**src/rtl/vc_pop_arbiter.sv**
```systemverilog
// Two-VC pop arbiter: pops at most one eligible source FIFO per cycle and
// forwards the head word one cycle later as a push into the destination
// FIFO selected by the word's class bit. VC0 has priority, but VC1 is
// guaranteed a grant after STARVE_MAX consecutive VC0 grants.

// Per-VC eligibility: the source has a word and its destination has room.
module vc_pop_elig #(
  parameter int WORD_SIZE = 10
) (
  input  logic                 fifo_empty,
  input  logic [WORD_SIZE-1:0] head,
  input  logic [1:0]           dst_af,
  output logic                 elig
);
  assign elig = !fifo_empty && !dst_af[head[WORD_SIZE-1]];
endmodule

module vc_pop_arbiter #(
  parameter int WORD_SIZE  = 10,
  parameter int STARVE_MAX = 4
) (
  input  logic                 clk,
  input  logic                 reset_L,
  input  logic                 enable,
  input  logic                 vc0_fifo_empty,
  input  logic                 vc1_fifo_empty,
  input  logic [WORD_SIZE-1:0] vc0_data_in,
  input  logic [WORD_SIZE-1:0] vc1_data_in,
  input  logic                 d0_almost_full,
  input  logic                 d1_almost_full,
  output logic                 vc0_fifo_rd,
  output logic                 vc1_fifo_rd,
  output logic                 d0_push,
  output logic                 d1_push,
  output logic [WORD_SIZE-1:0] data_out,
  output logic                 idle_out
);

  localparam int NUM_LANES = 2;
  localparam int STAGES    = 1;   // pop-to-push latency

  typedef enum logic {IDLE, ACTIVE} state_t;

  state_t                              state;
  logic [2:0]                          starve_cnt;
  logic [NUM_LANES-1:0]                fifo_empty;
  logic [NUM_LANES-1:0]                elig;
  logic [NUM_LANES-1:0]                grant;
  logic [NUM_LANES-1:0][WORD_SIZE-1:0] head;
  logic [1:0]                          dst_af;
  logic [STAGES:1]                     vld_pipe;
  logic                                starved;

  assign fifo_empty = {vc1_fifo_empty, vc0_fifo_empty};
  assign head       = {vc1_data_in, vc0_data_in};
  assign dst_af     = {d1_almost_full, d0_almost_full};
  assign starved    = (starve_cnt == 3'(STARVE_MAX));

  for (genvar l = 0; l < NUM_LANES; l++) begin : g_lane
    vc_pop_elig #(.WORD_SIZE(WORD_SIZE)) u_elig (
      .fifo_empty (fifo_empty[l]),
      .head       (head[l]),
      .dst_af     (dst_af),
      .elig       (elig[l])
    );
  end

  // Grant: VC0 first unless VC1 has been passed over STARVE_MAX times.
  always_comb begin
    grant = '0;
    if (reset_L && state == ACTIVE && enable) begin
      if (elig[1] && (!elig[0] || starved)) grant[1] = 1'b1;
      else if (elig[0])                     grant[0] = 1'b1;
    end
  end

  assign vc0_fifo_rd = grant[0];
  assign vc1_fifo_rd = grant[1];

  // FSM: ACTIVE while enabled and something is poppable; entry cycle never pops.
  always_ff @(posedge clk or negedge reset_L) begin
    if (!reset_L) begin
      state <= IDLE;
    end else begin
      case (state)
        IDLE:    if (enable && |elig)    state <= ACTIVE;
        ACTIVE:  if (!enable || !(|elig)) state <= IDLE;
        default: state <= IDLE;
      endcase
    end
  end

  // Starvation counter: counts VC0 wins over a waiting VC1, cleared when VC1 wins.
  always_ff @(posedge clk or negedge reset_L) begin
    if (!reset_L)                                 starve_cnt <= '0;
    else if (grant[1])                            starve_cnt <= '0;
    else if (grant[0] && elig[1] && !starved)     starve_cnt <= starve_cnt + 3'd1;
  end

  // Forward stage: capture the popped word and mark a push for the next cycle.
  always_ff @(posedge clk or negedge reset_L) begin
    if (!reset_L) begin
      vld_pipe <= '0;
      data_out <= '0;
    end else begin
      vld_pipe[1] <= |grant;
      if (|grant) data_out <= grant[1] ? head[1] : head[0];
    end
  end

  assign d0_push  = vld_pipe[STAGES] && !data_out[WORD_SIZE-1];
  assign d1_push  = vld_pipe[STAGES] &&  data_out[WORD_SIZE-1];
  assign idle_out = (state == IDLE) && !vld_pipe[STAGES];

endmodule

```
**config.mk**
```make
export PLATFORM = asap7
export DESIGN_NAME = vc_pop_arbiter
export DESIGN_NICKNAME = d
export VERILOG_FILES = /design/src/rtl/vc_pop_arbiter.sv
export SDC_FILE = /design/constraint.sdc
export NUM_CORES = 1
export LEC_CHECK = 0
export ABC_AREA = 1
export BUFFER_PORTS_ARGS = -buffer_cell BUFx2_ASAP7_75t_R
export CAP_MARGIN = 20
export CORE_UTILIZATION = 25
export CORNER = WC
export DETAILED_ROUTE_END_ITERATION = 8
export PLACE_DENSITY = 0.52
export SLEW_MARGIN = 20
export SYNTH_ARGS = -nofsm -noshare
export SYNTH_HDL_FRONTEND = slang
export SYNTH_SLANG_ARGS = --single-unit
```
**constraint.sdc**
```tcl
# times in ps, capacitances in fF
create_clock -name clk -period 370 [get_ports clk]
set_clock_uncertainty 15 [all_clocks]
set_input_delay 55.5 -clock clk [delete_from_list [all_inputs] [get_ports clk]]
set_output_delay 55.5 -clock clk [all_outputs]
set_load 1 [all_outputs]
```
==> flow_metrics.py, run 1 <==
metrics = {
    "logic_synthesis": {
        "ys_types": 23,
        "yosys_reg_bits": 15,
        "ys_seq_area_frac": 0.327,
        "yosys_warnings": 1,
        "synth.avg_cell_area_um2": 0.137,
        "syn-cell-area_um2": 17.4,
        "post_synth_inst_count": 127,
    },
    "critical_path": {
        "timing.reg2reg.worst_path_depth": 9,
        "timing.critical_path.buf_inv": 3,
        "capture_instance_of_the_worst_register_to_register_path": "data_out[4]",
        "timing.critical_path.max_delay_family": "flip-flops",
        "critical_path_required_ps": 300,
        "critPathCaptureType": "output port",
        "timing.critical_path.mode_cell": "NOR2x2",
        "crit_path_top_delay_cell": "DFFASRHQNx1",
        "cp_cell_sequence": "INVx1 > AND3x2 > NOR2x2 > BUFx6f > NOR2x2 > BUFx3",
        "critical_path.startpoint_type": "flop",
        "setup.worst_path.class": "flop to output port",
        "rr_startpoint": "starve_cnt[2]",
        "setup.reg_to_reg.worst_slack_ps": -19,
        "critPathMaxFanout": 3,
        "cpPeakStageDelay_ps": 99,
        "worstPathArrival_ps": 330,
    },
    "final_layout": {
        "filler_cell_count": 368,
        "diodes": 0,
        "instances_no_fill": 264,
        "final_cell_mix": "BUFx2, OAI21x1, INVx1",
        "mostFrequentLayoutCell": "BUFx2",
        "post_route_cells_drive_above_1_share": 0.422,
        "area.growth.synth_to_final_pct": 40.0,
        "utilization": 0.363,
        "finalNetCount": 232,
    },
    "drt": {
        "dr_wl_m3_um": 151,
        "vias": 1312,
        "detailedRoute.firstIterationViolations": 7,
        "drt-total-wl_um": 350,
        "wl_per_cell_um": 1.33,
        "m4_length_um": 32,
        "vias_per_cell": 4.97,
        "m2_length_um": 139,
        "drc": 0,
        "postRouteAntennaNets": 0,
        "detailedRoute.firstPassIterationCount": 2,
    },
    "floorplanning": {
        "floorplan.die_area_um2": 107,
        "rows": 30,
        "die_h_um": 10.3,
        "design.core.area_um2": 66.9,
        "x_dimension_of_the_die_um": 10.3,
        "io_pins": 42,
        "floorplan.initialDensity": 0.259,
    },
    "clock_network": {
        "cts_tree": "done",
        "clock_path_buffers": 2,
        "cts-hold-fix-buffers": 0,
        "numCtsBuffers": 3,
        "clk_transition_reported_paths_ps": 42,
        "clock_tree.root_cell": "BUFx2",
        "clkLatencyLatePin_ps": 63,
        "cts.htree.levels": 1,
        "cts_sinks": 15,
    },
    "run_status": {
        "run_status": "finished with violations",
        "failed_checks": "negative setup slack",
    },
    "min_path": {
        "holdCritStartpoint": "enable",
        "hold_path_depth": 3,
        "holdPathEnd": "state",
        "worstHoldPathType": "input pin to flop",
    },
    "sta": {
        "grt_setup_unrepaired": "yes",
        "finalHoldWorstSlack_ps": 3.04,
        "timing.fmax_mhz": 2490,
        "timing_worst_slew_pin_value_ps": 99.2,
        "setup_viol": 12,
        "timing.final.ws_setup_ps": -30.9,
        "final_cycle_utilization_of_the_critical_path": 1.08,
        "hold_viol": 0,
        "max-slew-margin-rel": 0.690,
        "fin_crit_ps": 401,
        "drv_slew": 0,
    },
    "job": {
        "max_cap_violations": 0,
    },
    "grt": {
        "pin_count_of_the_biggest_net_entering_global_routing": 16,
        "globalRoute.totalOverflow": 0,
        "via_count_of_the_first_global_routing_pass": 1329,
        "grt_pass1_wl_um": 589,
        "groute.usage.overall": 0.0429,
    },
    "placement": {
        "place_worst_setup_slack_ps": 11.4,
        "hpwl_um": 293,
        "gp_congestion": 0.519,
        "placed_cells_incl_taps": 247,
        "numPortBuffers": 41,
    },
    "power_and_ir_drop": {
        "fin_total_pwr_mw": 0.137,
        "p_leak_nw": 248,
        "irDropWorstVdd_mv": 1.43,
        "powerDensity_nw_per_um2": 5620,
    },
}
==> through the flow <==
stage | TNS, ps | instance area (um2)
final | -229 | 24.3
after global routing | -370 | 24.3
after CTS | -116 | 23.7
after detailed placement | 0 | 22.8
after global placement | 0 | 22.8
after floorplan | 0 | 18.0
==> cells by family (layout without fill, tap and decap cells) <==
| family | count (synthesis) | in the layout | share of synthesized area |
|---|---|---|---|
| and+or+nand+nor | 41 | 41 | 0.285 |
| AOI/OAI and AO/OA | 36 | 36 | 0.243 |
| buffers and inverters | 32 | 95 | 0.123 |
| DFF | 15 | 15 | 0.327 |
| xor gates and xnor gates | 2 | 2 | 0.0185 |
| other | 1 | 15 | 0.00252 |
==> per-layer routing <==
metal,vias up,global-route usage,share of wire
M1,535,-,-
M2,690,0.0901,0.40
M3,62,0.0763,0.43
M4,25,0.0206,0.091
M5,0,0.0249,0.074
M6,0,0,0
M7,-,0,0
==> registers in the layout, summed over array words and instances, names as in the netlist <==
name,cells
data_out,10
starve_cnt,3
state,1
vld_pipe,1
==> synthesized netlist by cell type (all sizes together) <==
| master | number | share of area |
|---|---|---|
| DFFASRHQN | 15 | 0.33 |
| OAI22 | 1 | 0.0084 |
| INV | 25 | 0.065 |
| TIEHI | 1 | 0.0025 |
| OAI21 | 31 | 0.21 |
| AND2 | 2 | 0.013 |
| OA21 | 1 | 0.0059 |
| BUF | 7 | 0.059 |
| NOR3 | 10 | 0.092 |
| NAND3 | 2 | 0.026 |
| NOR2 | 10 | 0.057 |
| AND3 | 1 | 0.0059 |
| XNOR2 | 1 | 0.0092 |
| XOR2 | 1 | 0.0092 |
| NAND2 | 16 | 0.091 |
| AOI21 | 3 | 0.020 |
==> repair_timing <==
| action | CTS | global route |
|---|---|---|
| resized for setup | 6 | 1 |
| setup buffers | 5 | 8 |
| endpoints found under the setup margin | 2 | 13 |
| pin swaps | 1 | 6 |
==> layout make-up <==
cell class	instances	area (um2)	share of cell area
multi-input combinational	79	9.55	0.393
sequential	15	5.69	0.234
timing repair buffer	66	5.25	0.216
tap	60	1.75	0.0719
inverter	25	1.14	0.0468
tie	15	0.656	0.0270
clock buffer	4	0.292	0.0120
==> worst max path at each step <==
stage / from / endpoint / depth (start not counted)
4_1_cts: starve_cnt[2] / vc1_fifo_rd / 6
2_1_floorplan: starve_cnt[2] / vc0_fifo_rd / 5
5_1_grt: starve_cnt[2] / vc1_fifo_rd / 6
3_5_place_dp: starve_cnt[2] / data_out[5] / 7
6_report: starve_cnt[2] / vc1_fifo_rd / 6
3_3_place_gp: reset_L / vc0_fifo_rd / 7
==> power breakdown <==
group          internal (mW)  switching (mW)  leakage [nW]
logic                 0.0319          0.0359           210
clock network        0.00854          0.0119          3.77
registers             0.0448         0.00350          33.5
==> tightest hold or removal path, stage by stage <==
cell and delay, ps:
BUFx2 25, INVx1 14, NOR2x1 15
Note: power is estimated with default switching activity, not from simulation.
==> run 2: changes to the inputs <==
- ABC_AREA: 1 -> unset
- PLACE_DENSITY: 0.52 -> 0.53
==> flow_metrics.py, run 2 <==
metrics = {
    "logic_synthesis": {
        "synth_area_leaders": "DFFASRHQNx1, OR3x1, BUFx6f",
        "postSynth.asyncResetShare": 1.00,
        "yosys_reg_bits": 15,
        "post_synth_inst_count": 104,
        "ys.flop_type": "DFFASRHQNx1",
        "synth.avg_cell_area_um2": 0.139,
        "ys_seq_area_frac": 0.394,
        "ys_types": 21,
        "netlist_top_cells_count": "OR3x1, DFFASRHQNx1, INVx1",
        "yosys_warnings": 1,
        "synthMostInstantiatedCell": "OR3x1",
        "synth_top_area_frac": 0.394,
        "yosys.area.top_type": "DFFASRHQNx1",
        "syn-cell-area_um2": 14.4,
    },
    "final_layout": {
        "mostFrequentLayoutCell": "BUFx2",
        "design_area_um2": 20.4,
        "largest_reg_flops": 10,
        "final_cell_mix": "BUFx2, OR3x1, DFFASRHQNx1, TIEHIx1, INVx1",
        "top_register": "data_out",
        "instances_no_fill": 226,
        "area.growth.synth_to_final_pct": 41.0,
        "post_route_cells_drive_above_1_share": 0.552,
        "diodes": 0,
        "reg.largest.list": "data_out (10), starve_cnt (3)",
        "finalNetCount": 200,
    },
    "clock_network": {
        "clock_path_buffers": 2,
        "clk_transition_reported_paths_ps": 50,
        "numCtsBuffers": 3,
        "clock_tree.root_cell": "BUFx2",
        "cts_tree": "done",
        "clkLatencyLatePin_ps": 67,
        "cts_sinks": 15,
        "cts.htree.levels": 1,
    },
    "critical_path": {
        "worstPathArrival_ps": 349,
        "setup.worst_path.class": "flop to output port",
        "path_depth": 5,
        "critical_path_required_ps": 300,
        "timing.critical_path.max_delay_family": "flip-flops",
        "cp_cell_sequence": "INVx1 > OR3x1 > BUFx3 > OA211x2 > BUFx3",
        "critPathMaxFanout": 2,
        "critPathCaptureType": "output port",
        "critical_path.startpoint_type": "flop",
        "timing.reg2reg.worst_path_depth": 7,
        "cpPeakStageDelay_ps": 95,
        "timing.critical_path.mode_cell": "BUFx3",
        "crit_path_top_delay_cell": "DFFASRHQNx1",
        "timing.critical_path.buf_inv": 3,
    },
    "power_and_ir_drop": {
        "irDropWorstVdd_mv": 2.00,
        "powerDensity_nw_per_um2": 6610,
        "p_leak_nw": 212,
    },
    "drt": {
        "vias": 1193,
        "drt-total-wl_um": 350,
        "vias_per_cell": 5.28,
        "drc": 0,
        "detailedRoute.firstPassIterationCount": 3,
        "wl_per_cell_um": 1.55,
        "detailedRoute.firstIterationViolations": 22,
        "postRouteAntennaNets": 0,
    },
    "placement": {
        "hpwl_um": 274,
        "placed_area_um2": 18.9,
        "place_worst_setup_slack_ps": -1.01,
        "placed_cells_incl_taps": 211,
        "gp_congestion": 0.528,
        "numPortBuffers": 41,
    },
    "grt": {
        "pin_count_of_the_biggest_net_entering_global_routing": 21,
        "grt_pass1_wl_um": 531,
        "globalRoute.totalOverflow": 0,
        "groute.usage.overall": 0.0469,
        "via_count_of_the_first_global_routing_pass": 1114,
    },
    "run_status": {
        "failed_checks": "negative setup slack",
        "run_status": "finished with violations",
    },
    "floorplanning": {
        "design.core.area_um2": 55.1,
        "floorplan.initialDensity": 0.262,
        "floorplan.die_area_um2": 92.2,
        "rows": 27,
        "x_dimension_of_the_die_um": 9.60,
        "io_pins": 42,
        "die_h_um": 9.60,
    },
    "job": {
        "max_cap_violations": 0,
    },
    "sta": {
        "timing_worst_slew_pin_value_ps": 107,
        "timing.final.ws_setup_ps": -49.0,
        "drv_slew": 0,
        "max-slew-margin-rel": 0.665,
        "timing.fmax_mhz": 2390,
        "hold_viol": 0,
        "fin_crit_ps": 419,
        "final_cycle_utilization_of_the_critical_path": 1.13,
        "grt_setup_unrepaired": "yes",
        "setup_viol": 12,
    },
    "min_path": {
        "worstHoldPathType": "input pin to async pin",
    },
}
[run 2: changes by cell type after synthesis, sizes merged, moves of 10 or more]
cell | previous run | this run
NOR3 | 10 | 0
OAI21 | 31 | 1
OR3 | 0 | 22
OA211 | 0 | 12
NAND2 | 16 | 1
[run 2: cell type report]
type / count / area (um2)
tie cells: 15 / 0.656
fillers: 312 / 34.7
repair buffers: 66 / 5.16
inverters: 16 / 0.758
flip-flops and latches: 15 / 5.69
well taps: 54 / 1.57
clock buffers: 4 / 0.423
multi-input cells: 56 / 6.11
[run 2: cells by family (layout without fill, tap and decap cells)]
group	count (synthesis)	count (layout)	synth area share
flip-flops	15	15	0.394
XOR/XNOR	1	1	0.0111
buffers and inverters	32	86	0.181
AO/OA/AOI/OAI	21	21	0.198
AND/OR/NAND/NOR	34	34	0.214
other	1	15	0.00303
[run 2: where the power goes]
group | switching, mW | internal [mW] | total [mW]
sequential | 0.00389 | 0.0484 | 0.0523
combinational | 0.0222 | 0.0310 | 0.0534
clock | 0.0137 | 0.0154 | 0.0290
[run 2: per-layer routing]
layer	GRT usage	wire length [um]
M2	0.100	132
M3	0.0870	158
M5	0.0124	13
M4	0.0306	46
M6	0	0
M7	0	0
[run 2: through the flow]
| stage | power, mW | utilization | setup TNS [ps] | hold slack [ps] |
|---|---|---|---|---|
| floorplan | 0.0993 | - | -269 | 12.3 |
| global placement | 0.101 | 0.343 | 0 | 74.5 |
| detailed placement | 0.102 | 0.343 | -1.78 | 74.0 |
| CTS | 0.132 | 0.357 | -91.8 | 6.35 |
| global route | 0.140 | 0.370 | -386 | 7.95 |
| finish | 0.135 | 0.370 | -283 | 4.23 |
[run 2: final timing paths]
| check | startpoint | end | slack, ps |
|---|---|---|---|
| worst min register to register | data_out[7] | data_out[7] | 103 |
| min in group clk | enable | state | 21 |
| worst min-delay path | reset_L | data_out[3] | 4 |
| worst max-delay path | starve_cnt[1] | vc0_fifo_rd | -49 |
| max in group asynchronous | reset_L | starve_cnt[1] | 299 |
| worst max register to register | starve_cnt[1] | data_out[1] | -25 |
[run 2: worst reg2reg max path, stage delays in order (launching register included)]
cell	delay (ps)
DFFASRHQNx1	95
INVx1	21
OR3x1	54
AO211x2	50
BUFx3	33
BUFx6f	29
OR3x1	44
OA211x2	56
[run 2: timing repair]
action / 4_1_cts / 5_1_grt
resized for setup: 6 / 8
hold endpoints to repair: 1 / 0
setup buffers: 2 / 10
pin swaps: 6 / 11
hold buffers: 1 / 0
setup endpoints to repair: 2 / 12
==> run 3: changes to the inputs <==
- GPL_TIMING_DRIVEN: unset -> 0
==> flow_metrics.py, run 3 (synthesized netlist as in run 2, its figures left out) <==
metrics = {
    "run_status": {
        "run_status": "finished with violations",
        "failed_checks": "negative setup slack",
    },
    "floorplanning": {
        "die_h_um": 9.60,
        "rows": 27,
        "floorplan.die_area_um2": 92.2,
        "x_dimension_of_the_die_um": 9.60,
        "floorplan.initialDensity": 0.262,
        "design.core.area_um2": 55.1,
        "io_pins": 42,
    },
    "job": {
        "max_cap_violations": 0,
    },
    "grt": {
        "globalRoute.totalOverflow": 0,
        "grt_pass1_wl_um": 547,
        "pin_count_of_the_biggest_net_entering_global_routing": 16,
        "via_count_of_the_first_global_routing_pass": 1196,
        "groute.usage.overall": 0.0486,
    },
    "clock_network": {
        "clkLatencyLatePin_ps": 63,
        "clk_transition_reported_paths_ps": 43,
        "cts_sinks": 15,
        "clock_tree.root_cell": "BUFx2",
        "cts_tree": "done",
        "numCtsBuffers": 3,
        "cts.htree.levels": 1,
        "clock_path_buffers": 2,
    },
    "critical_path": {
        "critical_path_required_ps": 300,
        "cpPeakStageDelay_ps": 99,
        "critical_path.startpoint_type": "flop",
        "crit_path_top_delay_cell": "DFFASRHQNx1",
        "worstPathArrival_ps": 356,
        "setup.worst_path.class": "flop to output port",
        "rr_startpoint": "starve_cnt[0]",
        "critPathCaptureType": "output port",
        "critPathMaxFanout": 8,
        "cp_cell_sequence": "INVx2 > OR3x1 > AO211x2 > INVx2 > BUFx6f > BUFx6f",
        "startpoint": "starve_cnt[0]",
    },
    "final_layout": {
        "final_cell_mix": "BUFx2, OR3x1, DFFASRHQNx1, TIEHIx1, INVx1",
        "top_register": "data_out",
        "instances_no_fill": 225,
        "finalNetCount": 199,
        "area.growth.synth_to_final_pct": 43.2,
        "largest_reg_flops": 10,
        "filler_cell_count": 283,
        "post_route_cells_drive_above_1_share": 0.550,
        "diodes": 0,
        "mostFrequentLayoutCell": "BUFx2",
        "reg.largest.list": "data_out (10), starve_cnt (3)",
    },
    "placement": {
        "numPortBuffers": 41,
        "hpwl_um": 264,
        "gp_congestion": 0.503,
        "placed_cells_incl_taps": 213,
    },
    "drt": {
        "vias_per_cell": 5.27,
        "drc": 0,
        "detailedRoute.firstIterationViolations": 10,
        "drt-total-wl_um": 349,
        "postRouteAntennaNets": 0,
        "wl_per_cell_um": 1.55,
        "detailedRoute.firstPassIterationCount": 2,
        "vias": 1185,
    },
    "sta": {
        "timing_worst_slew_pin_value_ps": 107,
        "timing.final.ws_setup_ps": -56.8,
        "max-slew-margin-rel": 0.667,
        "totalNegativeSetupSlack_ps": -432,
        "grt_setup_unrepaired": "yes",
        "timing.fmax_mhz": 2340,
        "fin_crit_ps": 427,
        "final_cycle_utilization_of_the_critical_path": 1.15,
        "setup_viol": 12,
        "drv_slew": 0,
        "hold_viol": 0,
    },
    "power_and_ir_drop": {
        "irDropWorstVdd_mv": 1.14,
        "powerDensity_nw_per_um2": 6510,
        "p_leak_nw": 226,
    },
    "min_path": {
        "worstHoldPathType": "input pin to async pin",
    },
}
==> run 3: cell count changes in the layout (fill, tap and decap cells not counted) <==
cell    before  now
BUFx6f       4   12
BUFx2       61   55
BUFx3        4    2
BUFx10       1    0
INVx2        1    2
INVx4        1    0
==> run 3: per-layer routing <==
| metal | routed length, um | global-route usage | share of wire | up-vias |
|---|---|---|---|---|
| M2 | 132 | 0.105 | 0.38 | 619 |
| M7 | 0 | 0 | 0 | - |
| M6 | 0 | 0 | 0 | 0 |
| M1 | - | - | - | 464 |
| M5 | 16 | 0.0205 | 0.046 | 0 |
| M4 | 42 | 0.0210 | 0.12 | 17 |
| M3 | 157 | 0.0923 | 0.45 | 85 |
==> run 3: power breakdown <==
group	internal (mW)	leakage, nW	switching, mW
Combinational	0.0380	186	0.0233
Clock	0.00855	3.77	0.0121
Sequential	0.0484	36.6	0.00407
==> run 3: final timing paths <==
check                      slack, ps             to  cells past startpoint
max                              -57    vc1_fifo_rd                      6
min                               12    data_out[3]                      2
max reg2reg                      -41    data_out[4]                      7
min reg2reg                       89  starve_cnt[1]                      2
max in group asynchronous        295  starve_cnt[1]                      2
min in group clk                  23          state                      3
==> run 3: cell type report <==
class | count | area, um2 | area share
Timing Repair Buffer | 54 | 4.16 | 0.201
Inverter | 16 | 0.729 | 0.0352
Multi-Input combinational cell | 56 | 6.11 | 0.295
Tie cell | 15 | 0.656 | 0.0317
Sequential cell | 15 | 5.69 | 0.275
Buffer | 11 | 1.49 | 0.0719
Clock buffer | 4 | 0.292 | 0.0141
Tap cell | 54 | 1.57 | 0.0761
==> run 3: timing repair <==
action	4_1_cts	5_1_grt
hold endpoints to repair	16	0
pin swaps	9	6
setup buffers	9	2
hold buffers	2	0
setup endpoints to repair	12	12
gates resized for setup	8	0
==> run 3: through the flow <==
stage                     power, mW  hold slack, ps  instance area [um2]   util  setup WS [ps]
after floorplan              0.0993            12.3                 15.1      -          -29.4
after global placement        0.117            63.1                 19.7  0.357          -80.6
after detailed placement      0.117            64.4                 19.7  0.357          -84.8
after CTS                     0.135            12.9                 20.6  0.374          -56.2
after global routing          0.140            11.9                 20.7  0.375          -69.7
final                         0.135            11.8                 20.7  0.375          -56.8
==> run 3: worst max-delay path: cells and delay by family (launching register included) <==
| kind | cells | cell delay [ps] |
|---|---|---|
| buffers and inverters | 4 | 90 |
| AND/OR/NAND/NOR | 1 | 56 |
| flip-flops | 1 | 99 |
| AO/OA/AOI/OAI | 1 | 46 |
